<file path="src/rtl/lifo_reader.sv">
// -----------------------------------------------------------------------------
// lifo_reader
//
// Drains a burst of words from a LIFO and presents them as a valid/ready
// stream, most recently stored word first. A burst starts from IDLE on
// start_i. The burst length is len_i clipped to the current LIFO level, or the
// whole LIFO level when len_i is zero. The length is latched at start, so later
// LIFO writes or len_i changes do not affect a running burst.
//
// A two-entry buffer absorbs the one-cycle LIFO read latency. While the buffer
// is empty, the word returned by an in-flight pop is forwarded directly from
// q_i. This keeps a continuous pop stream at one word per cycle when ready_i is
// held high. Pop requests depend only on registered state and empty_i.
//
// Ports
//   clk_i    : clock, all logic on the rising edge
//   arstn_i  : asynchronous active-low reset
//   start_i  : burst request, sampled only in IDLE
//   len_i    : requested word count, 0 = all stored words
//   rdreq_o  : pop request to the LIFO
//   q_i      : LIFO read data, valid the cycle after an accepted pop
//   empty_i  : LIFO empty flag
//   usedw_i  : LIFO fill level
//   data_o   : stream data
//   valid_o  : stream valid
//   ready_i  : stream ready, a word moves when valid_o && ready_i
//   last_o   : final word of the burst, qualified by valid_o
//   busy_o   : high whenever the FSM is not in IDLE
//   done_o   : one-cycle pulse when the burst has completed
// -----------------------------------------------------------------------------
module lifo_reader #(
  parameter int DWIDTH = 16,
  parameter int AWIDTH = 8
) (
  input  logic              clk_i,
  input  logic              arstn_i,
  input  logic              start_i,
  input  logic [AWIDTH:0]   len_i,
  output logic              rdreq_o,
  input  logic [DWIDTH-1:0] q_i,
  input  logic              empty_i,
  input  logic [AWIDTH:0]   usedw_i,
  output logic [DWIDTH-1:0] data_o,
  output logic              valid_o,
  input  logic              ready_i,
  output logic              last_o,
  output logic              busy_o,
  output logic              done_o
);

  typedef enum logic [1:0] {
    IDLE  = 2'd0,
    POP   = 2'd1,
    FLUSH = 2'd2
  } state_t;

  localparam logic [AWIDTH:0] ONE = 1;

  state_t              state;
  state_t              state_next;
  logic [AWIDTH:0]     eff_len;     // burst length latched at start
  logic [AWIDTH:0]     pops_left;   // pops still to be issued
  logic [AWIDTH:0]     words_left;  // words still to be transferred
  logic                in_flight;   // a pop was issued last cycle, q_i is valid now
  logic [1:0]          occupancy;   // words held in the buffer
  logic [1:0]          credits;     // buffered plus in-flight words
  logic                wr_ptr;
  logic                rd_ptr;
  logic [DWIDTH-1:0]   buf_mem [2];
  logic                xfer;

  // Effective length: all stored words on len_i == 0, otherwise min(len, level).
  // NOTE: every signal assigned in always_comb gets a default first, so no
  // path through the block can leave it unassigned and infer a latch.
  always_comb begin
    eff_len = len_i;
    if (len_i == '0 || len_i > usedw_i) begin
      eff_len = usedw_i;
    end
  end

  // A new pop is issued only if the buffer can still hold every word already
  // returned or in flight. ready_i does not take part, so no stream handshake
  // path reaches the LIFO.
  assign credits = occupancy + {1'b0, in_flight};
  assign rdreq_o = (state == POP) && !empty_i && (pops_left != '0) && (credits < 2'd2);

  // With an empty buffer the head of the stream is the word arriving on q_i.
  // That word is also written into buf_mem[wr_ptr], which equals rd_ptr then.
  // A stall therefore keeps presenting the same word, now from the buffer.
  assign valid_o = (occupancy != 2'd0) || in_flight;
  assign data_o  = (occupancy == 2'd0 && in_flight) ? q_i : buf_mem[rd_ptr];
  assign xfer    = valid_o && ready_i;
  assign last_o  = valid_o && (words_left == ONE);
  assign busy_o  = (state != IDLE);
  assign done_o  = (state == FLUSH) && (words_left == '0) && !in_flight && (occupancy == 2'd0);

  always_comb begin
    state_next = state;
    case (state)
      IDLE: begin
        if (start_i) begin
          state_next = (eff_len == '0) ? FLUSH : POP;
        end
      end
      POP: begin
        if (pops_left == '0 || (rdreq_o && pops_left == ONE)) begin
          state_next = FLUSH;
        end
      end
      FLUSH: begin
        if (done_o) begin
          state_next = IDLE;
        end
      end
      default: state_next = IDLE;
    endcase
  end

  // NOTE: sequential state uses non-blocking assignments so that every
  // register samples pre-edge values, independent of statement order.
  always_ff @(posedge clk_i or negedge arstn_i) begin
    if (!arstn_i) begin
      state <= IDLE;
    end else begin
      state <= state_next;
    end
  end

  always_ff @(posedge clk_i or negedge arstn_i) begin
    if (!arstn_i) begin
      pops_left  <= '0;
      words_left <= '0;
      in_flight  <= 1'b0;
    end else begin
      // An in-flight pop is forgotten on reset, so its word is never shown.
      in_flight <= rdreq_o;
      if (state == IDLE && start_i) begin
        pops_left  <= eff_len;
        words_left <= eff_len;
      end else begin
        if (rdreq_o) begin
          pops_left <= pops_left - ONE;
        end
        if (xfer) begin
          words_left <= words_left - ONE;
        end
      end
    end
  end

  // Every returned word is captured one cycle after its pop, whatever the
  // handshake. A word taken straight from q_i is dropped again by advancing
  // rd_ptr, so occupancy is unchanged.
  // NOTE: the two buffer entries are reset because data_o must read 0 during
  // and after reset; larger memories would normally be left unreset.
  always_ff @(posedge clk_i or negedge arstn_i) begin
    if (!arstn_i) begin
      buf_mem[0] <= '0;
      buf_mem[1] <= '0;
      wr_ptr     <= 1'b0;
      rd_ptr     <= 1'b0;
      occupancy  <= 2'd0;
    end else begin
      if (in_flight) begin
        buf_mem[wr_ptr] <= q_i;
        wr_ptr          <= ~wr_ptr;
      end
      if (xfer) begin
        rd_ptr <= ~rd_ptr;
      end
      occupancy <= occupancy + {1'b0, in_flight} - {1'b0, xfer};
    end
  end

endmodule

</file>
<file path="config.mk">
export PLATFORM = asap7
export DESIGN_NAME = lifo_reader
export DESIGN_NICKNAME = d
export VERILOG_FILES = /design/src/rtl/lifo_reader.sv
export SDC_FILE = /design/constraint.sdc
export NUM_CORES = 1
export LEC_CHECK = 0
export BUFFER_PORTS_ARGS = -buffer_cell BUFx2_ASAP7_75t_R
export CORE_ASPECT_RATIO = 2
export CORE_MARGIN = 3
export CORE_UTILIZATION = 59
export CORNER = BC
export DETAILED_ROUTE_END_ITERATION = 10
export PLACE_DENSITY = 0.83
export SYNTH_ARGS = -nofsm -noshare
export SYNTH_HDL_FRONTEND = slang
export SYNTH_SLANG_ARGS = --single-unit
</file>
<file path="constraint.sdc">
# times in ps, capacitances in fF
create_clock -name clk_i -period 410 [get_ports clk_i]
set_clock_uncertainty 20 [all_clocks]
set_input_delay 41 -clock clk_i [delete_from_list [all_inputs] [get_ports clk_i]]
set_output_delay 41 -clock clk_i [all_outputs]
set_load 10 [all_outputs]
</file>
==> results of run 1 <==
-- final cells by class --
cell class,instances,area [µm²]
Clock buffer,14,1.81
Timing Repair Buffer,78,5.70
Sequential cell,57,21.6
Multi-Input combinational cell,271,28.0
Fill cell,440,22.0
Inverter,37,1.63
Tap cell,96,2.80
Tie cell,57,2.49
Clock inverter,1,0.0729
-- per-stage QoR --
stage	setup WS (ps)	area (µm²)	cells	total power, mW
6_report	73.7	64.1	611	1.50
5_1_grt	59.6	64.1	611	1.55
4_1_cts	75.3	64.0	610	1.51
3_5_place_dp	126	60.9	578	1.32
3_3_place_gp	131	60.9	578	1.31
2_1_floorplan	147	55.6	443	1.19
-- timing repair --
item | CTS | global route
hold endpoints to repair | 31 | 1
hold buffers | 17 | 1
endpoints found under the setup margin | 0 | 0
-- tightest hold or removal path, stage by stage --
cell and delay (ps):
BUFx2 10, BUFx2 14, AO21x1 15
-- flip-flops by register name, indices dropped and copies added (netlist names) --
register and flops:
pops_left 9, wr_ptr 1, words_left 9, state 2, occupancy 2, in_flight 1, buf_mem 32, rd_ptr 1
-- Yosys cell counts --
| cell type | instances |
|---|---|
| AO21x1 | 70 |
| DFFASRHQNx1 | 57 |
| NOR2x1 | 37 |
| INVx1 | 36 |
| AND2x2 | 23 |
| OA211x2 | 22 |
| NAND2x1 | 18 |
| XNOR2x2 | 17 |
| BUFx2 | 16 |
| AND3x1 | 15 |
| OA21x2 | 14 |
| OR3x1 | 6 |
| AND4x1 | 5 |
| AOI21x1 | 5 |
| BUFx6f | 5 |
| OR2x2 | 5 |
| OAI21x1 | 4 |
| OR4x1 | 4 |
| AND5x1 | 3 |
| AO21x2 | 3 |
| NAND3x1 | 3 |
| XNOR2x1 | 3 |
| XOR2x2 | 3 |
| AO22x1 | 2 |
| AO31x2 | 2 |
| AND2x4 | 1 |
| AND3x4 | 1 |
| AND5x2 | 1 |
| AO222x2 | 1 |
| INVx2 | 1 |
| NOR2x2 | 1 |
| OA22x2 | 1 |
| OR5x1 | 1 |
| TIEHIx1 | 1 |
-- metal layers --
layer / wire length, µm / GRT usage [%] / vias to the layer above / share of wire [%]
M1: - / - / 1502 / -
M2: 340 / 8.99 / 2110 / 29
M3: 648 / 13.3 / 200 / 56
M4: 117 / 2.95 / 43 / 10
M5: 58 / 2.40 / 2 / 5.0
M6: 0 / 0 / 0 / 0
M7: 0 / 0 / - / 0
-- worst max path at each step --
stage	from	to	cells past startpoint
after global placement	rd_ptr	data_o[15]	5
final	rd_ptr	data_o[0]	5
after floorplan	in_flight	words_left[7]	6
after detailed placement	rd_ptr	data_o[9]	5
after global routing	rd_ptr	data_o[13]	5
after CTS	rd_ptr	data_o[9]	5
-- power groups by stage --
stage               Sequential (mW)  Combinational [mW]  Clock [mW]
floorplan                     0.441               0.748           0
global placement              0.460               0.847           0
detailed placement            0.464               0.854           0
CTS                           0.459               0.861       0.186
global route                  0.465               0.890       0.193
finish                        0.459               0.856       0.185
-- cells by family after synthesis --
family	Yosys count
compound gates	124
simple gates	124
buf+inv	58
flops	57
xor+xnor	23
other cells	1
==> impl_results.md, run 1 <==
- Outcome: finished clean
- Core area: 86.1 µm²
- Worst hold endpoint: buf_mem[8]
- Maximum VDD drop: 4.55 mV
- Most frequent cells in the layout: BUFx2 (78), AO21x1 (70), DFFASRHQNx1 (57), TIEHIx1 (57), NOR2x1 (37)
- Worst-Skew Late Latency: 46 ps
- N_diodes: 0
- R2r setup slk: 121 ps
- Compound-cell area share of the yosys netlist: 23.5%
- Fin util: 74.5%
- Largest fanout on the critical path: 30
- Worst path bufs/invs: 2
- WP data required: 349 ps
- Global Route Usage Sum: 5.73%
- Yosys warning total: 1
- CP arrival: 275 ps
- Final period util: 82.0%
- Clock Sinks: 57
- Switching part of the total: 43.4%
- Yosys reg bits: 57
- Critical path class: register to output port
- Post-synthesis simple-gate area fraction: 22.1%
- P&R area growth vs syn: 20.6%
- Clock slew at reported path FFs: 15 ps
- Synth Area per Inst: 0.137 µm²
- Max-slew violation count: 0
- Sequential cell fraction of total power: 30.6%
- Final min period: 336 ps
- DRC: 0
- Largest cells by area after synthesis: DFFASRHQNx1 (41%), AO21x1 (12%), NOR2x1 (6.1%)
- Combinational share of power: 57.1%
- Post-synthesis xor/xnor area fraction: 7.02%
- Post-CTS sizing: 0
- Routed WL per cell: 1.91 µm
- CP Capture Type: output port
- CTS root buf: BUFx4
- DRT antenna net count: 0
- First-pass GRT wire length: 1.85 mm
- Worst hold path class: primary input to register
- Max cap viols: 0
- Via count: 3857
- Clk buf depth: 2
- Seq/Total Area, Yosys: 40.6%
- Critical-path cell list: INVx1, NAND2x1, OA211x2, AO21x1, BUFx2
- Cell Pwr Density: 23400 nW/µm²
- Final Hold Fails: 0
- Num rows: 48
- Worst reg2reg path depth: 6
- Worst setup SP type: register
- Hold WS: 1.99 ps
- Vias in the first global route: 3733
- Die area: 247 µm²
- RSZ-0062 raised after global routing: false
- Largest family of logic cells by synthesized area: compound AO/OA/AOI/OAI gates
- Fmax: 2.97 GHz
- Fin nets: 550
- Lkg Pwr: 32.0 nW
- Setup bufs post-CTS: 0
- Commonest non-fill, non-tap cell in the layout: BUFx2
- IO Pins: 60
- Cell area after synthesis: 53.2 µm²
- Setup_tns: 0 ps
- Cell count after synthesis: 387
- Share of cells above drive strength 1: 36.7%
- Die W: 12.7 µm
- Max-slew headroom: 38.7%
- P_int: 849 µW
- FF-to-FF End: words_left[7]
- Worst Tran Pin Value: 196 ps
- Drt via density: 6.31
- Initial Utilization: 61.8%
- Reg-to-reg critical path startpoint: in_flight
- Top cell type's share of synthesized area: 40.6%
- Synth area leader: DFFASRHQNx1
- Crit-path leading delay family: buffers and inverters
- Initial detailed-routing violation count: 65
- Congestion Overflow GR: 0
- HP Start: q_i[8]
- Largest net degree at the start of global routing: 58
- Dpl hpwl: 923 µm
- Adder-Cell Fraction of Synth Area: 0%
- Die height: 19.4 µm
- Total iterations of the first detailed-routing run: 4
- Total CTS buffers: 9
- Overall routed net length: 1.16 mm
- Gpl congestion: 0.603
- Total number of H-tree levels: 3
- CTS tree: built
- Crit-path slowest cell: INVx1
- Final setup violation count: 0
- CP peak stage delay: 85 ps
- Port bufs: 59
- Sw power: 651 µW
- Clk network pwr share: 12.3%
- Yosys cell types: 34
- Hold Path Depth: 3
No activity file was read; power rests on OpenSTA's default activity.
==> run 2: changes to the inputs <==
--- a/config.mk
+++ b/config.mk
@@ -8,10 +8,10 @@
 export BUFFER_PORTS_ARGS = -buffer_cell BUFx2_ASAP7_75t_R
 export CORE_ASPECT_RATIO = 2
 export CORE_MARGIN = 3
-export CORE_UTILIZATION = 59
+export CORE_UTILIZATION = 58
 export CORNER = BC
 export DETAILED_ROUTE_END_ITERATION = 10
-export PLACE_DENSITY = 0.83
+export PLACE_DENSITY = 0.82
 export SYNTH_ARGS = -nofsm -noshare
 export SYNTH_HDL_FRONTEND = slang
 export SYNTH_SLANG_ARGS = --single-unit
==> constraint.sdc (replaced) <==
# times in ps, capacitances in fF
create_clock -name clk_i -period 350 [get_ports clk_i]
set_clock_uncertainty 20 [all_clocks]
set_input_delay 35 -clock clk_i [delete_from_list [all_inputs] [get_ports clk_i]]
set_output_delay 35 -clock clk_i [all_outputs]
set_load 10 [all_outputs]
==> run 2 against run 1 <==
Worst setup slack got worse by 53 ps. Cell count up 2.9%. Sequential cell count stayed put. First-iteration DRC count is 66% higher. Sequential power rose by 17%. Design area grew 1.5%. Critical path depth did not move. Worst hold slack improved by 2.7 ps. Register-to-register slack lost 53 ps. Clock power shrank 3%. Power increased by 15%. Largest power group unchanged.
==> impl_results.md, run 2 (synthesized netlist as in run 1, its figures left out) <==
- Wire length on M4: 120 µm (+2.6%)
- Clock slew at reported path FFs: 14 ps (about the same)
- Final instance area: 65.1 µm² (+1.5%)
- WP data required: 295 ps (-54 ps)
- Port bufs: 59 (unchanged)
- Worst Tran Pin Value: 191 ps (-4.83 ps)
- Crit-path slowest cell: DFFASRHQNx1
- RSZ-0062 raised after global routing: false
- Final setup violation count: 0 (unchanged)
- Commonest non-fill, non-tap cell in the layout: BUFx2
- Die height: 19.5 µm (+0.60%)
- Critical path class: register to output port
- Wire length on M2: 352 µm (+3.5%)
- Total CTS buffers: 9 (unchanged)
- Initial Utilization: 60.0% (-1.7 points)
- DRC: 0 (unchanged)
- Total power: 1.72 mW (+15%)
- Worst-Skew Late Latency: 44 ps (about the same)
- P&R area growth vs syn: 22.4%
- CP arrival: 275 ps (about the same)
- Final Hold Fails: 0 (unchanged)
- Overall routed net length: 1.22 mm (+4.5%)
- Share of cells above drive strength 1: 38.6% (+1.9 points)
- Critical-path cell list: INVx1, NAND3x1, OA211x2, AO21x1, BUFx2
- Maximum VDD drop: 4.74 mV (+4.3%)
- Fmax: 3.03 GHz
- Worst hold path class: primary input to async pin
- Routed WL per cell: 1.93 µm (+1.5%)
- Lkg Pwr: 32.4 nW (+1.3%)
- Num rows: 49 (+2.1%)
- Dpl hpwl: 949 µm (+2.7%)
- N_diodes: 0 (unchanged)
- Placed cell area: 61.1 µm² (+0.24%)
- Clock Sinks: 57 (unchanged)
- Die W: 12.8 µm (+0.46%)
- Fin nets: 568 (+3.3%)
- Total iterations of the first detailed-routing run: 4 (unchanged)
- CTS tree: built
- Max-slew headroom: 40.3% (+1.5 points)
- Die area: 250 µm² (+1.1%)
- Setup bufs post-CTS: 0 (unchanged)
- Gpl congestion: 0.605 (+0.22%)
- CP Capture Type: output port
- Largest register FFs: 32 (unchanged)
- Largest fanout on the critical path: 16 (-47%)
- Core area: 88.6 µm² (+2.9%)
- Final min period: 330 ps
- Top reg by flops: buf_mem
- Final period util: 94.2%
- CP peak stage delay: 77 ps (-8 ps)
- Worst setup SP type: register
- Total number of H-tree levels: 3 (unchanged)
- Hold WS: 4.68 ps (+2.69 ps)
- First-pass GRT wire length: 1.91 mm (+3.4%)
- IO Pins: 60 (unchanged)
- CTS root buf: BUFx4
- Global Route Usage Sum: 5.95% (+0.23 points)
- DRT antenna net count: 0 (unchanged)
- Most frequent cells in the layout: BUFx2 (96), AO21x1 (70), DFFASRHQNx1 (57), TIEHIx1 (57), NOR2x1 (37)
- Congestion Overflow GR: 0 (unchanged)
- Clk buf depth: 2 (unchanged)
- Initial detailed-routing violation count: 108 (+66%)
- Max-slew violation count: 0 (unchanged)
- Top Registers: buf_mem: 32 flops, pops_left: 9 flops, words_left: 9 flops
- Via count: 3889 (+0.83%)
- Largest net degree at the start of global routing: 58 (unchanged)
- Max cap viols: 0 (unchanged)
- Outcome: finished clean
- Vias in the first global route: 3746 (+0.35%)
- Drt via density: 6.18 (-2.1%)
- Final setup margin: 20.3 ps (-53.4 ps)
- Routed length on M3: 683 µm (+5.4%)
- Cell Pwr Density: 26500 nW/µm² (+13%)
- Place WS: 72.4 ps (-53.3 ps)
- Setup_tns: 0 ps (unchanged)
-- run 2: worst paths after layout --
kind	from	to	slack (ps)	cells after the start
min	arstn_i	buf_mem[23]	5	1
min in group clk_i	ready_i	occupancy[1]	9	4
max in group asynchronous	arstn_i	buf_mem[15]	265	1
max reg2reg	in_flight	words_left[7]	67	6
min reg2reg	buf_mem[29]	buf_mem[29]	30	2
max	in_flight	data_o[0]	20	5
-- run 2: power by group --
group / internal, mW / switching, mW / total [mW]
logic: 0.455 / 0.552 / 1.01
registers: 0.410 / 0.128 / 0.538
clock network: 0.100 / 0.0798 / 0.180
-- run 2: through the flow --
step / cells / utilization (%)
4_1_cts: 629 / 73.5
6_report: 629 / 73.5
3_3_place_gp: 581 / 68.9
5_1_grt: 629 / 73.5
3_5_place_dp: 581 / 68.9
2_1_floorplan: 443 / -
-- run 2: repair_timing --
action                    CTS  global route
gates resized for setup     0             0
hold buffers               35             0
hold endpoints to repair   33             0
-- run 2: metal layers --
layer,global-route usage (%),vias to the layer above,part of all wire (%)
M1,-,1539,-
M2,9.67,2118,29
M3,13.8,187,56
M4,2.79,45,9.9
M5,2.47,0,4.9
M6,0,0,0
M7,0,-,0
-- run 2: area by class of cell --
class                      instances  area, µm²
inverter                          37       1.63
sequential                        57       21.6
tap                               98       2.86
clock buffer                      13       1.47
tie                               57       2.49
multi-input combinational        271       28.0
timing repair buffer              96       7.03
fill                             472       23.5
-- run 2: critical path, delay by kind of cell, from the launching register on --
family                 cells  cell delay (ps)
DFF                        1               77
AOI/OAI and AO/OA          2               61
buffers and inverters      2               56
and+or+nand+nor            1               29
